==> config.mk <==
export PLATFORM = asap7
export DESIGN_NAME = serial_subtractor
export DESIGN_NICKNAME = d
export VERILOG_FILES = /design/src/rtl/serial_subtractor.sv
export SDC_FILE = /design/constraint.sdc
export NUM_CORES = 1
export LEC_CHECK = 0
export BUFFER_PORTS_ARGS = -buffer_cell BUFx2_ASAP7_75t_R
export CAP_MARGIN = 15
export CELL_PAD_IN_SITES_DETAIL_PLACEMENT = 2
export CELL_PAD_IN_SITES_GLOBAL_PLACEMENT = 2
export CORE_MARGIN = 1.5
export CORE_UTILIZATION = 43
export CORNER = BC
export CTS_CLUSTER_DIAMETER = 25
export DETAILED_ROUTE_END_ITERATION = 12
export PLACE_DENSITY_LB_ADDON = 0.08
export REMOVE_ABC_BUFFERS = 1
export SLEW_MARGIN = 30
export SYNTH_ARGS = -nofsm -noshare
export SYNTH_HDL_FRONTEND = slang
export SYNTH_SLANG_ARGS = --single-unit
==> constraint.sdc <==
# times in ps, capacitances in fF
create_clock -name clk -period 430 [get_ports clk]
set_input_delay 21.5 -clock clk [delete_from_list [all_inputs] [get_ports clk]]
set_output_delay 21.5 -clock clk [all_outputs]
set_load 5 [all_outputs]
==> src/rtl/serial_subtractor.sv <==
// Digit-serial two's-complement subtractor: diff = a - b - bin, DIGIT bits per clock, LSB first.
// Results are committed in one step at completion, so diff/bout/overflow never show partial values.
module serial_subtractor #(
  parameter int WIDTH = 32,
  parameter int DIGIT = 4
) (
  input  logic             clk,
  input  logic             rst_n,
  input  logic             start,
  input  logic [WIDTH-1:0] a,
  input  logic [WIDTH-1:0] b,
  input  logic             bin,
  output logic             busy,
  output logic             done,
  output logic [WIDTH-1:0] diff,
  output logic             bout,
  output logic             overflow
);

  localparam int N  = WIDTH / DIGIT;
  localparam int CW = (N > 1) ? $clog2(N) : 1;

  generate
    if (WIDTH < 2 || DIGIT < 1 || (WIDTH % DIGIT) != 0) begin : g_bad_params
      $error("serial_subtractor: WIDTH must be >= 2 and a multiple of DIGIT");
    end
  endgenerate

  typedef enum logic [1:0] {
    S_IDLE = 2'd0,
    S_RUN  = 2'd1,
    S_DONE = 2'd2
  } state_t;

  state_t state, state_nxt;

  logic [WIDTH-1:0] a_sh, b_sh, res, res_nxt, dig_wide;
  logic [DIGIT-1:0] dig;
  logic             carry, borrow, borrow_nxt;
  logic             a_msb, b_msb;
  logic [CW-1:0]    count;
  logic             last;

  // Handshake: start is sampled only in S_IDLE; busy is high for the N RUN cycles,
  // then done pulses for exactly one cycle while busy is low; start is ignored otherwise.
  always_ff @(posedge clk or negedge rst_n) begin
    if (!rst_n) state <= S_IDLE;
    else        state <= state_nxt;
  end

  always_comb begin
    state_nxt = state;
    case (state)
      S_IDLE:  if (start) state_nxt = S_RUN;
      S_RUN:   if (last)  state_nxt = S_DONE;
      S_DONE:  state_nxt = S_IDLE;
      default: state_nxt = S_IDLE;
    endcase
  end

  always_comb begin
    busy = (state == S_RUN);
    done = (state == S_DONE);
  end

  // One digit of a + ~b + !borrow; carry-out of the digit is the inverse of the borrow.
  always_comb begin
    {carry, dig} = {1'b0, a_sh[DIGIT-1:0]} + {1'b0, ~b_sh[DIGIT-1:0]}
                 + {{DIGIT{1'b0}}, ~borrow};
    borrow_nxt   = ~carry;
    dig_wide     = WIDTH'(dig);
    res_nxt      = (res >> DIGIT) | (dig_wide << (WIDTH - DIGIT));
    last         = (count == CW'(N - 1));
  end

  always_ff @(posedge clk or negedge rst_n) begin
    if (!rst_n) begin
      a_sh     <= '0;
      b_sh     <= '0;
      res      <= '0;
      borrow   <= 1'b0;
      a_msb    <= 1'b0;
      b_msb    <= 1'b0;
      count    <= '0;
      diff     <= '0;
      bout     <= 1'b0;
      overflow <= 1'b0;
    end else if (state == S_IDLE && start) begin
      a_sh   <= a;
      b_sh   <= b;
      res    <= '0;
      borrow <= bin;
      a_msb  <= a[WIDTH-1];
      b_msb  <= b[WIDTH-1];
      count  <= '0;
    end else if (state == S_RUN) begin
      a_sh   <= a_sh >> DIGIT;
      b_sh   <= b_sh >> DIGIT;
      res    <= res_nxt;
      borrow <= borrow_nxt;
      count  <= last ? '0 : count + CW'(1);
      if (last) begin
        diff     <= res_nxt;
        bout     <= borrow_nxt;
        // Sign test uses the operand MSBs captured at acceptance; bin plays no part.
        overflow <= (a_msb != b_msb) && (res_nxt[WIDTH-1] != a_msb);
      end
    end
  end

endmodule
# [Word level (Yosys, flattened, before mapping)]
# Index checks and enable logic that the tools add are counted.
[classes] n_bitwise=5 eq_ne=7 muxes=14 reduce_logical=6 n_addsub=3
[op_table] cell="$mux 32" count=6
[op_table] cell="$or 28x32->32" count=1
[op_table] cell="$mux 3" count=3
[op_table] cell="$add 4x4->5" count=1
[op_table] cell="$add 5x1->5" count=1
[op_table] cell="$mux 2" count=2
[op_table] cell="$not 4->4" count=1
[op_table] cell="$pmux 2 s2" count=1
[op_table] cell="$add 3x1->3 const B" count=1
[op_table] cell="$eq 3x3->1 const B" count=1
[op_table] cell="$not 1->1" count=3
[op_table] cell="$reduce_and 3->1" count=1
[op_table] cell="$eq 2x1->1 const B" count=1
[op_table] cell="$eq 2x2->1 const B" count=1
[op_table] cell="$logic_and 1x1->1" count=2
[op_table] cell="$logic_not 2->1" count=1
[op_table] cell="$mux 1" count=2
[op_table] cell="$ne 1x1->1" count=2
[op_table] cell="$ne 2x1->1 const B" count=1
[op_table] cell="$ne 2x2->1 const B" count=1
[op_table] cell="$reduce_and 2->1" count=1
[op_table] cell="$reduce_bool 2->1" count=1
[word_totals] elab_cells=46 ff_bits=138 input_bits=68

# [Logic depth before layout (Yosys ltp)]
# Gate-level depths: netlist of the first run.
[logic_depth] word_depth=6 ltp_mapped=8

# [Worst setup path after synthesis of the first run]
# OpenSTA, ideal clock, no wires.
[synth_path] kind="register to register" startpoint="register b_sh[0]" endpoint="register res[30]" period_less_slack_ps=200.2 slack_ps=229.8 required_time_ps=415.1 stages_incl_launch_ff=7 arrival_ps=185.2 cell_sequence="DFFASRHQNx1 > FAx1 > INVx1 > FAx1 > XNOR2x2 > XNOR2x2 > AO32x1"
[synth_via] elab_chain_cells=6
[synth_lines] element="start: declaration" line="37" text="logic [WIDTH-1:0] a_sh, b_sh, res, res_nxt, dig_wide;"
[synth_lines] element="start signal: assignment" line="98" text="b_sh <= b_sh >> DIGIT;"
[synth_lines] element="$not 4->4" line="68" text="{carry, dig} = {1'b0, a_sh[DIGIT-1:0]} + {1'b0, ~b_sh[DIGIT-1:0]}"
[synth_lines] element="$add 4x4->5" line="68"
[synth_lines] element="$add 5x1->5" line="69" text="+ {{DIGIT{1'b0}}, ~borrow};"
[synth_lines] element="$or 28x32->32" line="72" text="res_nxt = (res >> DIGIT) | (dig_wide << (WIDTH - DIGIT));"
[synth_lines] element="$mux 32" line="96" text="end else if (state == S_RUN) begin"
[synth_lines] element="$mux 32" line="88" text="end else if (state == S_IDLE && start) begin"
[synth_lines] element="end signal: assignment" line="99" text="res <= res_nxt;"
[synth_lines] element="end: declaration" line="37"
# Every way passes these cells. The select of a mux whose other input is x is not followed.
# A chain may end at the register's enable or synchronous reset.

# [Worst setup path in the final report of the first run]
[layout_path] startpoint="register state[0]" endpoint="output port busy"
[layout_via] elab_chain_cells=1
[layout_lines] element="start: declaration" line="35" text="state_t state, state_nxt;"
[layout_lines] element="start signal: assignment" line="48" text="else state <= state_nxt;"
[layout_lines] element="$eq 2x1->1" line="62" text="busy = (state == S_RUN);"
[layout_lines] element="end: declaration" line="13" text="output logic busy,"
# Every way passes these cells.

==> results.json, run 1 <==
{
  "die_area_um2": 304,
  "yosys-top-cells-area": "DFFASRHQNx1 57%, AO32x1 6.8%, AO21x1 6.2%",
  "routed-via-count": 7118,
  "finalSetupViolations": 0,
  "grt_pass1_vias": 7048,
  "arrival_ps": 312,
  "clockBufferDepth": 2,
  "cts_sinks": 134,
  "fp.coreArea_um2": 206,
  "die_w_um": 17.4,
  "clock_skew_ps": 5.10,
  "gp_congestion": 0.526,
  "worst_pin_slew_ps": 158,
  "yosys.area.top_type_share_pct": 56.7,
  "nets": 1008,
  "crit_required_ps": 409,
  "die_h_um": 17.4,
  "reg2reg_from": "state[0]",
  "crit_path_start_kind": "flip-flop",
  "ant_nets": 0,
  "port-buffer-count": 103,
  "async_flop_share_pct": 100,
  "pwr-share-clk_pct": 19.2,
  "ys_seq_elements": 134,
  "syn-cell-area_um2": 89.6,
  "grt_util_all_layers_pct": 10.5,
  "drtPass1Iterations": 4,
  "syn_area_per_cell_um2": 0.157,
  "grt_max_degree": 102,
  "path_clk_slew_ps": 13,
  "yosysTopAreaCell": "DFFASRHQNx1",
  "drtIter0Drc": 247,
  "max_freq_mhz": 3000,
  "pwr-share-comb_pct": 46.0,
  "ys.warnings.count": 1,
  "rr_worst_depth": 7,
  "cts_resized": 0,
  "crit_path_start": "state[0]",
  "period_needed_ps": 333,
  "tritoncts": "done",
  "drv_slew": 0,
  "power_leakage_uw": 0.0526,
  "final.period_utilization_pct": 77.4,
  "netlist_instances": 570,
  "pwr-share-seq_pct": 34.8,
  "power_density_nw_per_um2": 22200,
  "hold_violations": 0,
  "dp_slack_ps": 137,
  "p_int_uw": 1600,
  "dp_hpwl_mm": 1.27,
  "hold_depth": 5,
  "path_max_fanout": 54,
  "ys_types": 34,
  "critPathCaptureType": "output port",
  "status": "complete, no violations",
  "htreeDepth": 4,
  "route.detailed.drc": 0,
  "layout_setup_ws_ps": 97.0,
  "start_util_pct": 43.4,
  "switching_share_pct": 39.0,
  "grt_overflow": 0,
  "area_growth_pct": 32.4,
  "crit_type": "reg2out",
  "n_antenna_cell": 0,
  "switchingPower_uw": 1030,
  "worstHoldPathType": "in2reg",
  "rsz0062_at_grt": "false",
  "synthFlopType": "DFFASRHQNx1",
  "via_per_inst": 6.73,
  "drive_gt1_share_pct": 35.6,
  "wl_per_cell_um": 2.44,
  "maxCapViolCount": 0,
  "cts_made_buffers": 17,
  "cts_setup_buffers": 0,
  "place_inst": 877,
  "grt_pass1_wl_mm": 4.01,
  "ioPinCount": 104,
  "root_buffer": "BUFx4",
  "clk_latency_ps": 64,
  "wirelength_mm": 2.58,
  "irDropWorstVdd_v": 0.00524,
  "fillers": 1470,
  "min_from": "b[22]",
  "core.rowCount": 53,
  "relSlewSlack_pct": 50.7,
  "final_cells": 1057,
  "ys_seq_area_share_pct": 56.7,
  "tns_ps": 0
}
==> synthesized netlist by cell type (2+ instances only) <==
| cell | count |
|---|---|
| AND2x2 | 5 |
| AND3x1 | 2 |
| AO21x1 | 64 |
| AO221x1 | 7 |
| AO22x1 | 2 |
| AO32x1 | 52 |
| BUFx12f | 4 |
| BUFx2 | 23 |
| BUFx3 | 5 |
| BUFx6f | 8 |
| DFFASRHQNx1 | 134 |
| FAx1 | 2 |
| INVx1 | 103 |
| INVx3 | 2 |
| MAJx2 | 2 |
| NAND2x1 | 36 |
| NOR2x1 | 10 |
| OA21x2 | 31 |
| OAI21x1 | 27 |
| OR3x1 | 36 |
| XNOR2x2 | 2 |
==> area by class of cell <==
class                           instances  area (µm²)  area share [%]
Sequential cell                       134        50.8            42.8
Multi-Input combinational cell        287        29.5            24.8
Timing Repair Buffer                  257        19.3            16.3
Tie cell                              134        5.86            4.94
Inverter                              107        4.86            4.09
Clock buffer                           23        4.49            3.79
Tap cell                              106        3.09            2.61
Clock inverter                          9       0.758           0.639
==> power by group through the flow <==
stage	Sequential, µW	Clock (µW)	Combinational, µW
after floorplan	907	0	904
after global routing	926	524	1260
final	916	506	1210
after detailed placement	917	0	1120
after CTS	908	506	1170
after global placement	912	0	1100
==> registers in the layout (all words and copies together), names as in the netlist <==
register,count
diff,32
overflow,1
bout,1
a_sh,32
b_msb,1
count,3
state,2
res,28
a_msb,1
borrow,1
b_sh,32
==> placed cells by master (no fill, tap or decap), drive strengths merged <==
cell type / netlist / final
AO32: 52 / 52
INV: 107 / 116
MAJ: 2 / 2
AND3: 3 / 3
AO22: 2 / 2
XOR2: 1 / 1
OAI21: 27 / 27
OR3: 36 / 36
AO21: 65 / 65
OA31: 1 / 1
TIEHI: 1 / 134
NAND2: 37 / 37
DFFASRHQN: 134 / 134
AND4: 1 / 1
XNOR2: 2 / 2
NAND3: 1 / 1
AO221: 7 / 7
FA: 2 / 2
NOR2: 10 / 10
BUF: 41 / 280
OA21: 31 / 31
AOI211: 1 / 1
AND2: 6 / 6
==> critical path: stages, from the launching register on <==
cell	delay, ps
DFFASRHQNx1	52
INVx2	52
NAND2x2	53
INVx3	37
BUFx2	35
==> logic make-up (layout without fill, tap and decap cells) <==
group / after synthesis / after routing / synth area share, %
AO/OA/AOI/OAI: 186 / 186 / 22.1
XOR/XNOR: 3 / 3 / 0.537
adder cells (fa/ha/maj): 4 / 4 / 0.749
buffers and inverters: 148 / 396 / 10.4
flip-flops: 134 / 134 / 56.7
other: 1 / 134 / 0.0488
AND/OR/NAND/NOR: 94 / 94 / 9.54
==> worst paths after layout <==
kind | slack [ps] | end
worst max-delay path | 97 | busy
worst min-delay path | 5 | b_sh[22]
max in group asynchronous | 295 | a_sh[30]
min in group asynchronous | 8 | diff[5]
worst max register to register | 114 | a_sh[28]
worst min register to register | 38 | res[19]
==> metal layers <==
metal	part of all wire, %	wire [µm]	track usage (%)
M7	0	0	0
M6	0	0	0
M5	3.6	92	3.16
M4	7.1	183	2.85
M3	54	1400	23.5
M2	35	906	21.1
==> timing repair <==
| action | 4_1_cts | 5_1_grt |
|---|---|---|
| endpoints found under the hold margin | 139 | 0 |
| hold buffers | 148 | 0 |
| setup endpoints to repair | 0 | 0 |
==> per-stage QoR <==
stage | total power (µW) | hold slack [ps] | util, % | area [µm²]
6_report | 2630 | 5.26 | 57.5 | 119
3_3_place_gp | 2010 | 36.4 | 49.4 | 102
4_1_cts | 2590 | 4.27 | 57.5 | 119
5_1_grt | 2710 | 3.17 | 57.5 | 119
2_1_floorplan | 1810 | 4.60 | - | 91.0
3_5_place_dp | 2040 | 25.9 | 49.7 | 103
No activity file was read; power rests on OpenSTA's default activity.
==> run 2: changes to the inputs <==
--- a/config.mk
+++ b/config.mk
@@ -5,12 +5,13 @@
 export SDC_FILE = /design/constraint.sdc
 export NUM_CORES = 1
 export LEC_CHECK = 0
+export ABC_AREA = 1
 export BUFFER_PORTS_ARGS = -buffer_cell BUFx2_ASAP7_75t_R
 export CAP_MARGIN = 15
 export CELL_PAD_IN_SITES_DETAIL_PLACEMENT = 2
 export CELL_PAD_IN_SITES_GLOBAL_PLACEMENT = 2
 export CORE_MARGIN = 1.5
-export CORE_UTILIZATION = 43
+export CORE_UTILIZATION = 35
 export CORNER = BC
 export CTS_CLUSTER_DIAMETER = 25
 export DETAILED_ROUTE_END_ITERATION = 12
==> constraint.sdc (replaced) <==
# times in ps, capacitances in fF
create_clock -name clk -period 279 [get_ports clk]
set_input_delay 13.95 -clock clk [delete_from_list [all_inputs] [get_ports clk]]
set_output_delay 13.95 -clock clk [all_outputs]
set_load 5 [all_outputs]
==> run 2 against run 1 <==
Total power grew 46%. Worst setup slack lost 89 ps. Largest power group unchanged. Via count shrank 0.11%. Area after synthesis shrank 1.3%. Register-to-register slack lost 97 ps. Sequential share of layout area shrank 1.4 points. Final cell count grew 7.4%. Clock skew shrank 1.0 ps. Die area grew 17%.
==> results.json, run 2 <==
{
  "status": "complete, no violations",
  "path_max_fanout": 84,
  "final_area_um2": 123,
  "r2r_slack_ps": 17,
  "crit_chain": "INVx2 > BUFx3 > NOR2x1 > BUFx2",
  "layout_common_cells": "312 x BUFx2, 138 x INVx1, 134 x DFFASRHQNx1, 134 x TIEHIx1, 50 x AND3x1",
  "fp.coreArea_um2": 249,
  "final_common_cell": "BUFx2",
  "gp_congestion": 0.513,
  "core.rowCount": 58,
  "tritoncts": "done",
  "cts_setup_buffers": 0,
  "maxCapViolCount": 0,
  "crit_path_max_incr_delay_ps": 54,
  "ys_seq_elements": 134,
  "drive_gt1_share_pct": 36.8,
  "crit_path_start_kind": "flip-flop",
  "drtPass1Iterations": 4,
  "worstHoldPathType": "in2reg",
  "syn-cell-area_um2": 88.4,
  "die_w_um": 18.9,
  "slowest_stage": "DFFASRHQNx1",
  "yosys.area.top_type_share_pct": 57.5,
  "grt_overflow": 0,
  "grt_util_all_layers_pct": 7.89,
  "netlist_instances": 574,
  "relSlewSlack_pct": 18.4,
  "yosysTopAreaCell": "DFFASRHQNx1",
  "clockBufferDepth": 2,
  "ys_types": 25,
  "power_leakage_uw": 0.0531,
  "syn_area_per_cell_um2": 0.154,
  "die_h_um": 18.9,
  "yosys-top-cells-area": "DFFASRHQNx1 57%, AO221x1 7.9%, INVx1 6.9%",
  "crit_type": "reg2out",
  "fillers": 1739,
  "n_antenna_cell": 0,
  "area_growth_pct": 38.8,
  "ioPinCount": 104,
  "path_clk_slew_ps": 14,
  "path_buf_inv": 3,
  "htreeDepth": 4,
  "period_needed_ps": 271,
  "route.detailed.drc": 0,
  "synthTopCellsByCount": "139 x INVx1, 134 x DFFASRHQNx1, 51 x AND3x1",
  "ys.warnings.count": 1,
  "grt_pass1_vias": 7227,
  "wl_per_cell_um": 2.05,
  "grt_pass1_wl_mm": 3.72,
  "drtIter0Drc": 207,
  "power_uw": 3850,
  "via_per_inst": 6.26,
  "reg2reg_from": "state[0]",
  "drv_slew": 0,
  "critPathCaptureType": "output port",
  "dp_hpwl_mm": 1.33,
  "grt_max_degree": 85,
  "synthFlopType": "DFFASRHQNx1",
  "wirelength_mm": 2.33,
  "reg_top3": "a_sh (32), b_sh (32), diff (32)",
  "hold_buffers": 188,
  "cp_top_family": "buffers and inverters",
  "worst_pin_slew_ps": 261,
  "cts_made_buffers": 17,
  "routed-via-count": 7110,
  "rr_worst_depth": 5,
  "cts_resized": 0,
  "hold_violations": 0,
  "root_buffer": "BUFx4",
  "max_freq_mhz": 3680,
  "crit_required_ps": 265,
  "yosysMostFrequentCell": "INVx1",
  "clk_latency_ps": 62,
  "finalSetupViolations": 0,
  "hold_depth": 5,
  "rsz0062_at_grt": "false",
  "irDropWorstVdd_v": 0.00899,
  "nets": 1077,
  "ys_seq_area_share_pct": 57.5,
  "clock_skew_ps": 4.11,
  "final.period_utilization_pct": 97.3,
  "port-buffer-count": 103,
  "rr_endpoint": "a_sh[3]",
  "async_flop_share_pct": 100,
  "min_from": "a[23]",
  "start_util_pct": 35.6,
  "min_to": "a_sh[23]",
  "ant_nets": 0,
  "arrival_ps": 257,
  "cts_sinks": 134,
  "placed_area_um2": 103,
  "power_density_nw_per_um2": 31300,
  "die_area_um2": 357
}
-- run 2: kinds of logic after synthesis --
| family | Yosys count | synth area share (%) |
|---|---|---|
| buf+inv | 183 | 11.2 |
| compound gates | 148 | 19.9 |
| flops | 134 | 57.5 |
| simple gates | 102 | 10.2 |
| xor+xnor | 4 | 0.726 |
| fa+ha+maj | 2 | 0.462 |
| other cells | 1 | 0.0495 |
-- run 2: area by class of cell --
type	instances	area, µm²	area share, %
clock buffer	21	4.08	3.33
clock inverter	10	0.846	0.689
inverter	140	6.15	5.01
multi-input combinational	256	27.6	22.5
sequential	134	50.8	41.4
tap	116	3.38	2.76
tie	134	5.86	4.78
timing repair buffer	324	24.0	19.5
-- run 2: per-layer routing --
metal	global-route usage, %	part of all wire [%]	wire [µm]
M2	16.5	38	877
M3	17.4	53	1230
M4	2.31	6.7	156
M5	2.07	2.6	61
M6	0	0	0
M7	0	0	0
-- run 2: where the power goes --
part | switching (µW) | internal, µW
Sequential | 164 | 1130
Clock | 309 | 427
Combinational | 947 | 868
Total | 1420 | 2430
-- run 2: metrics by stage --
step | setup TNS [ps] | setup WS (ps) | cells | hold WS [ps] | util (%)
final | 0 | 7.56 | 1135 | 2.67 | 49.4
after global routing | 0 | 3.83 | 1135 | 0.579 | 49.4
after CTS | 0 | 17.2 | 1114 | -29.9 | 48.8
after detailed placement | 0 | 69.3 | 895 | 27.8 | 41.3
after global placement | 0 | 71.9 | 895 | 27.6 | 41.3
after floorplan | -21266 | -189 | 664 | -2.95 | -
-- run 2: worst max path at each step --
stage               startpoint        to  slack (ps)  cells after the start
global placement      state[0]  a_sh[12]          72                      4
finish                state[0]      done           8                      4
detailed placement    state[0]  b_sh[21]          69                      4
CTS                   state[0]      done          17                      4
floorplan             state[1]      bout        -189                      5
global route          state[0]      done           4                      4
-- run 2: worst register-to-register path, stage delays in order (launching register included) --
cell and delay [ps]:
DFFASRHQNx1 54, INVx2 12, BUFx3 37, AND3x1 114, AO221x1 16, BUFx2 13
==> run 3: changes to the inputs <==
==> constraint.sdc (replaced) <==
# times in ps, capacitances in fF
create_clock -name clk -period 240 [get_ports clk]
set_input_delay 12 -clock clk [delete_from_list [all_inputs] [get_ports clk]]
set_output_delay 12 -clock clk [all_outputs]
set_load 5 [all_outputs]
==> run 3 against run 2 <==
The run now ends with negative setup slack unresolved. Highest routed layer unchanged. Hold slack worse by 0.75 ps. First-iteration DRC count increased by 29%. Global-route usage down 0.28 points. Utilization grew 0.92 points.
==> results.json, run 3 (synthesized netlist as in run 2, its figures left out) <==
{
  "status": "complete, but fails checks",
  "failed_checks": "negative setup slack",
  "pwr-share-seq_pct": 33.0,
  "start_util_pct": 35.6,
  "final.period_utilization_pct": 112,
  "gp_congestion": 0.515,
  "cts_made_buffers": 17,
  "ant_nets": 0,
  "path_max_fanout": 95,
  "worstHoldPathType": "in2reg",
  "relSlewSlack_pct": 33.3,
  "worst_pin_slew_ps": 213,
  "max_freq_mhz": 3720,
  "die_w_um": 18.9,
  "place_inst": 896,
  "pwr-share-comb_pct": 47.1,
  "utilization_pct": 50.3,
  "rr_worst_depth": 6,
  "final_cells": 1157,
  "irDropWorstVdd_v": 0.00908,
  "area_growth_pct": 41.4,
  "switching_share_pct": 36.4,
  "grt_pass1_vias": 7076,
  "power_leakage_uw": 0.0549,
  "critPathCaptureType": "flip-flop",
  "drtIter0Drc": 266,
  "clockBufferDepth": 2,
  "drv_slew": 0,
  "crit_type": "reg2reg",
  "via_per_inst": 6.25,
  "period_needed_ps": 269,
  "path_clk_slew_ps": 13,
  "arrival_ps": 326,
  "layout_setup_ws_ps": -28.9,
  "die_area_um2": 357,
  "wl_m4_um": 155,
  "tritoncts": "done",
  "grt_max_degree": 96,
  "whs_ps": 1.91,
  "pwr-share-clk_pct": 19.9,
  "power_density_nw_per_um2": 36600,
  "clock_skew_ps": 3.66,
  "grt_overflow": 0,
  "cts_sinks": 134,
  "hold_depth": 5,
  "routed-via-count": 7237,
  "drive_gt1_share_pct": 38.1,
  "die_h_um": 18.9,
  "crit_required_ps": 297,
  "htreeDepth": 4,
  "route.detailed.drc": 0,
  "crit_path_start_kind": "flip-flop",
  "ioPinCount": 104,
  "hold_violations": 0,
  "clk_latency_ps": 62,
  "switchingPower_uw": 1660,
  "wl_m2_um": 926,
  "maxCapViolCount": 0,
  "wl_per_cell_um": 2.12,
  "dp_hpwl_mm": 1.31,
  "final_common_cell": "BUFx2",
  "fp.coreArea_um2": 249,
  "grt_pass1_wl_mm": 3.61,
  "core.rowCount": 58,
  "reg_top3": "a_sh (32), b_sh (32), diff (32)",
  "power_uw": 4570,
  "port-buffer-count": 103,
  "drtPass1Iterations": 4,
  "layout_common_cells": "335 x BUFx2, 138 x INVx1, 134 x DFFASRHQNx1, 134 x TIEHIx1, 50 x AND3x1",
  "wl_m3_mm": 1.29,
  "wirelength_mm": 2.46,
  "finalSetupViolations": 29,
  "nets": 1099,
  "p_int_uw": 2910,
  "grt_util_all_layers_pct": 7.61,
  "n_antenna_cell": 0,
  "root_buffer": "BUFx4"
}
[run 3: cell types whose count changed in the layout (fill, tap and decap cells not counted), sizes merged]
cell / delta
BUF: +27
INV: -5
[run 3: layout make-up]
type | count | area (µm²)
clock buffer | 26 | 4.83
fill | 1716 | 124
timing repair buffer | 346 | 26.0
inverter | 140 | 6.15
tap | 116 | 3.38
tie | 134 | 5.86
sequential | 134 | 50.8
multi-input combinational | 256 | 27.6
clock inverter | 5 | 0.408
[run 3: per-stage QoR]
step                setup TNS [ps]  cell area (µm²)  setup slack, ps
floorplan                   -26516             90.4             -228
global placement                 0              103             48.3
detailed placement               0              103             44.6
CTS                              0              122             1.72
global route                  -103              125            -23.7
finish                        -173              125            -28.9
[run 3: power by group through the flow]
stage          Combinational (µW)  Sequential [µW]  Clock [µW]
2_1_floorplan                1470             1520           0
3_3_place_gp                 1790             1520           0
3_5_place_dp                 1810             1520           0
4_1_cts                      2090             1510         916
5_1_grt                      2260             1530         948
6_report                     2150             1510         910
[run 3: critical path, stage by stage, from the launching register on]
cell and delay (ps):
DFFASRHQNx1 53, BUFx3 26, OAI21x1 12, BUFx6f 20
AO32x1 56, AO21x1 17, BUFx2 13
[run 3: timing repair]
action | CTS | global route
hold buffers | 188 | 41
setup buffers | 0 | 1
gates resized for setup | 2 | 2
hold endpoints to repair | 201 | 35
setup endpoints to repair | 1 | 1
[run 3: final timing paths]
| check | end | start | slack, ps |
|---|---|---|---|
| worst max-delay path | a_sh[21] | state[1] | -29 |
| worst min-delay path | b_sh[21] | b[21] | 2 |
| worst max register to register | a_sh[21] | state[1] | -29 |
| worst min register to register | diff[1] | res[5] | 44 |
| max in group asynchronous | a_sh[9] | rst_n | 203 |
| min in group asynchronous | res[31] | rst_n | 2 |
[run 3: per-layer routing]
layer,track usage (%),share of wire [%],vias up
M7,0,0,-
M6,0,0,0
M5,2.22,3.3,0
M4,2.31,6.3,72
M3,16.3,53,357
M2,16.1,38,4112
M1,-,-,2696
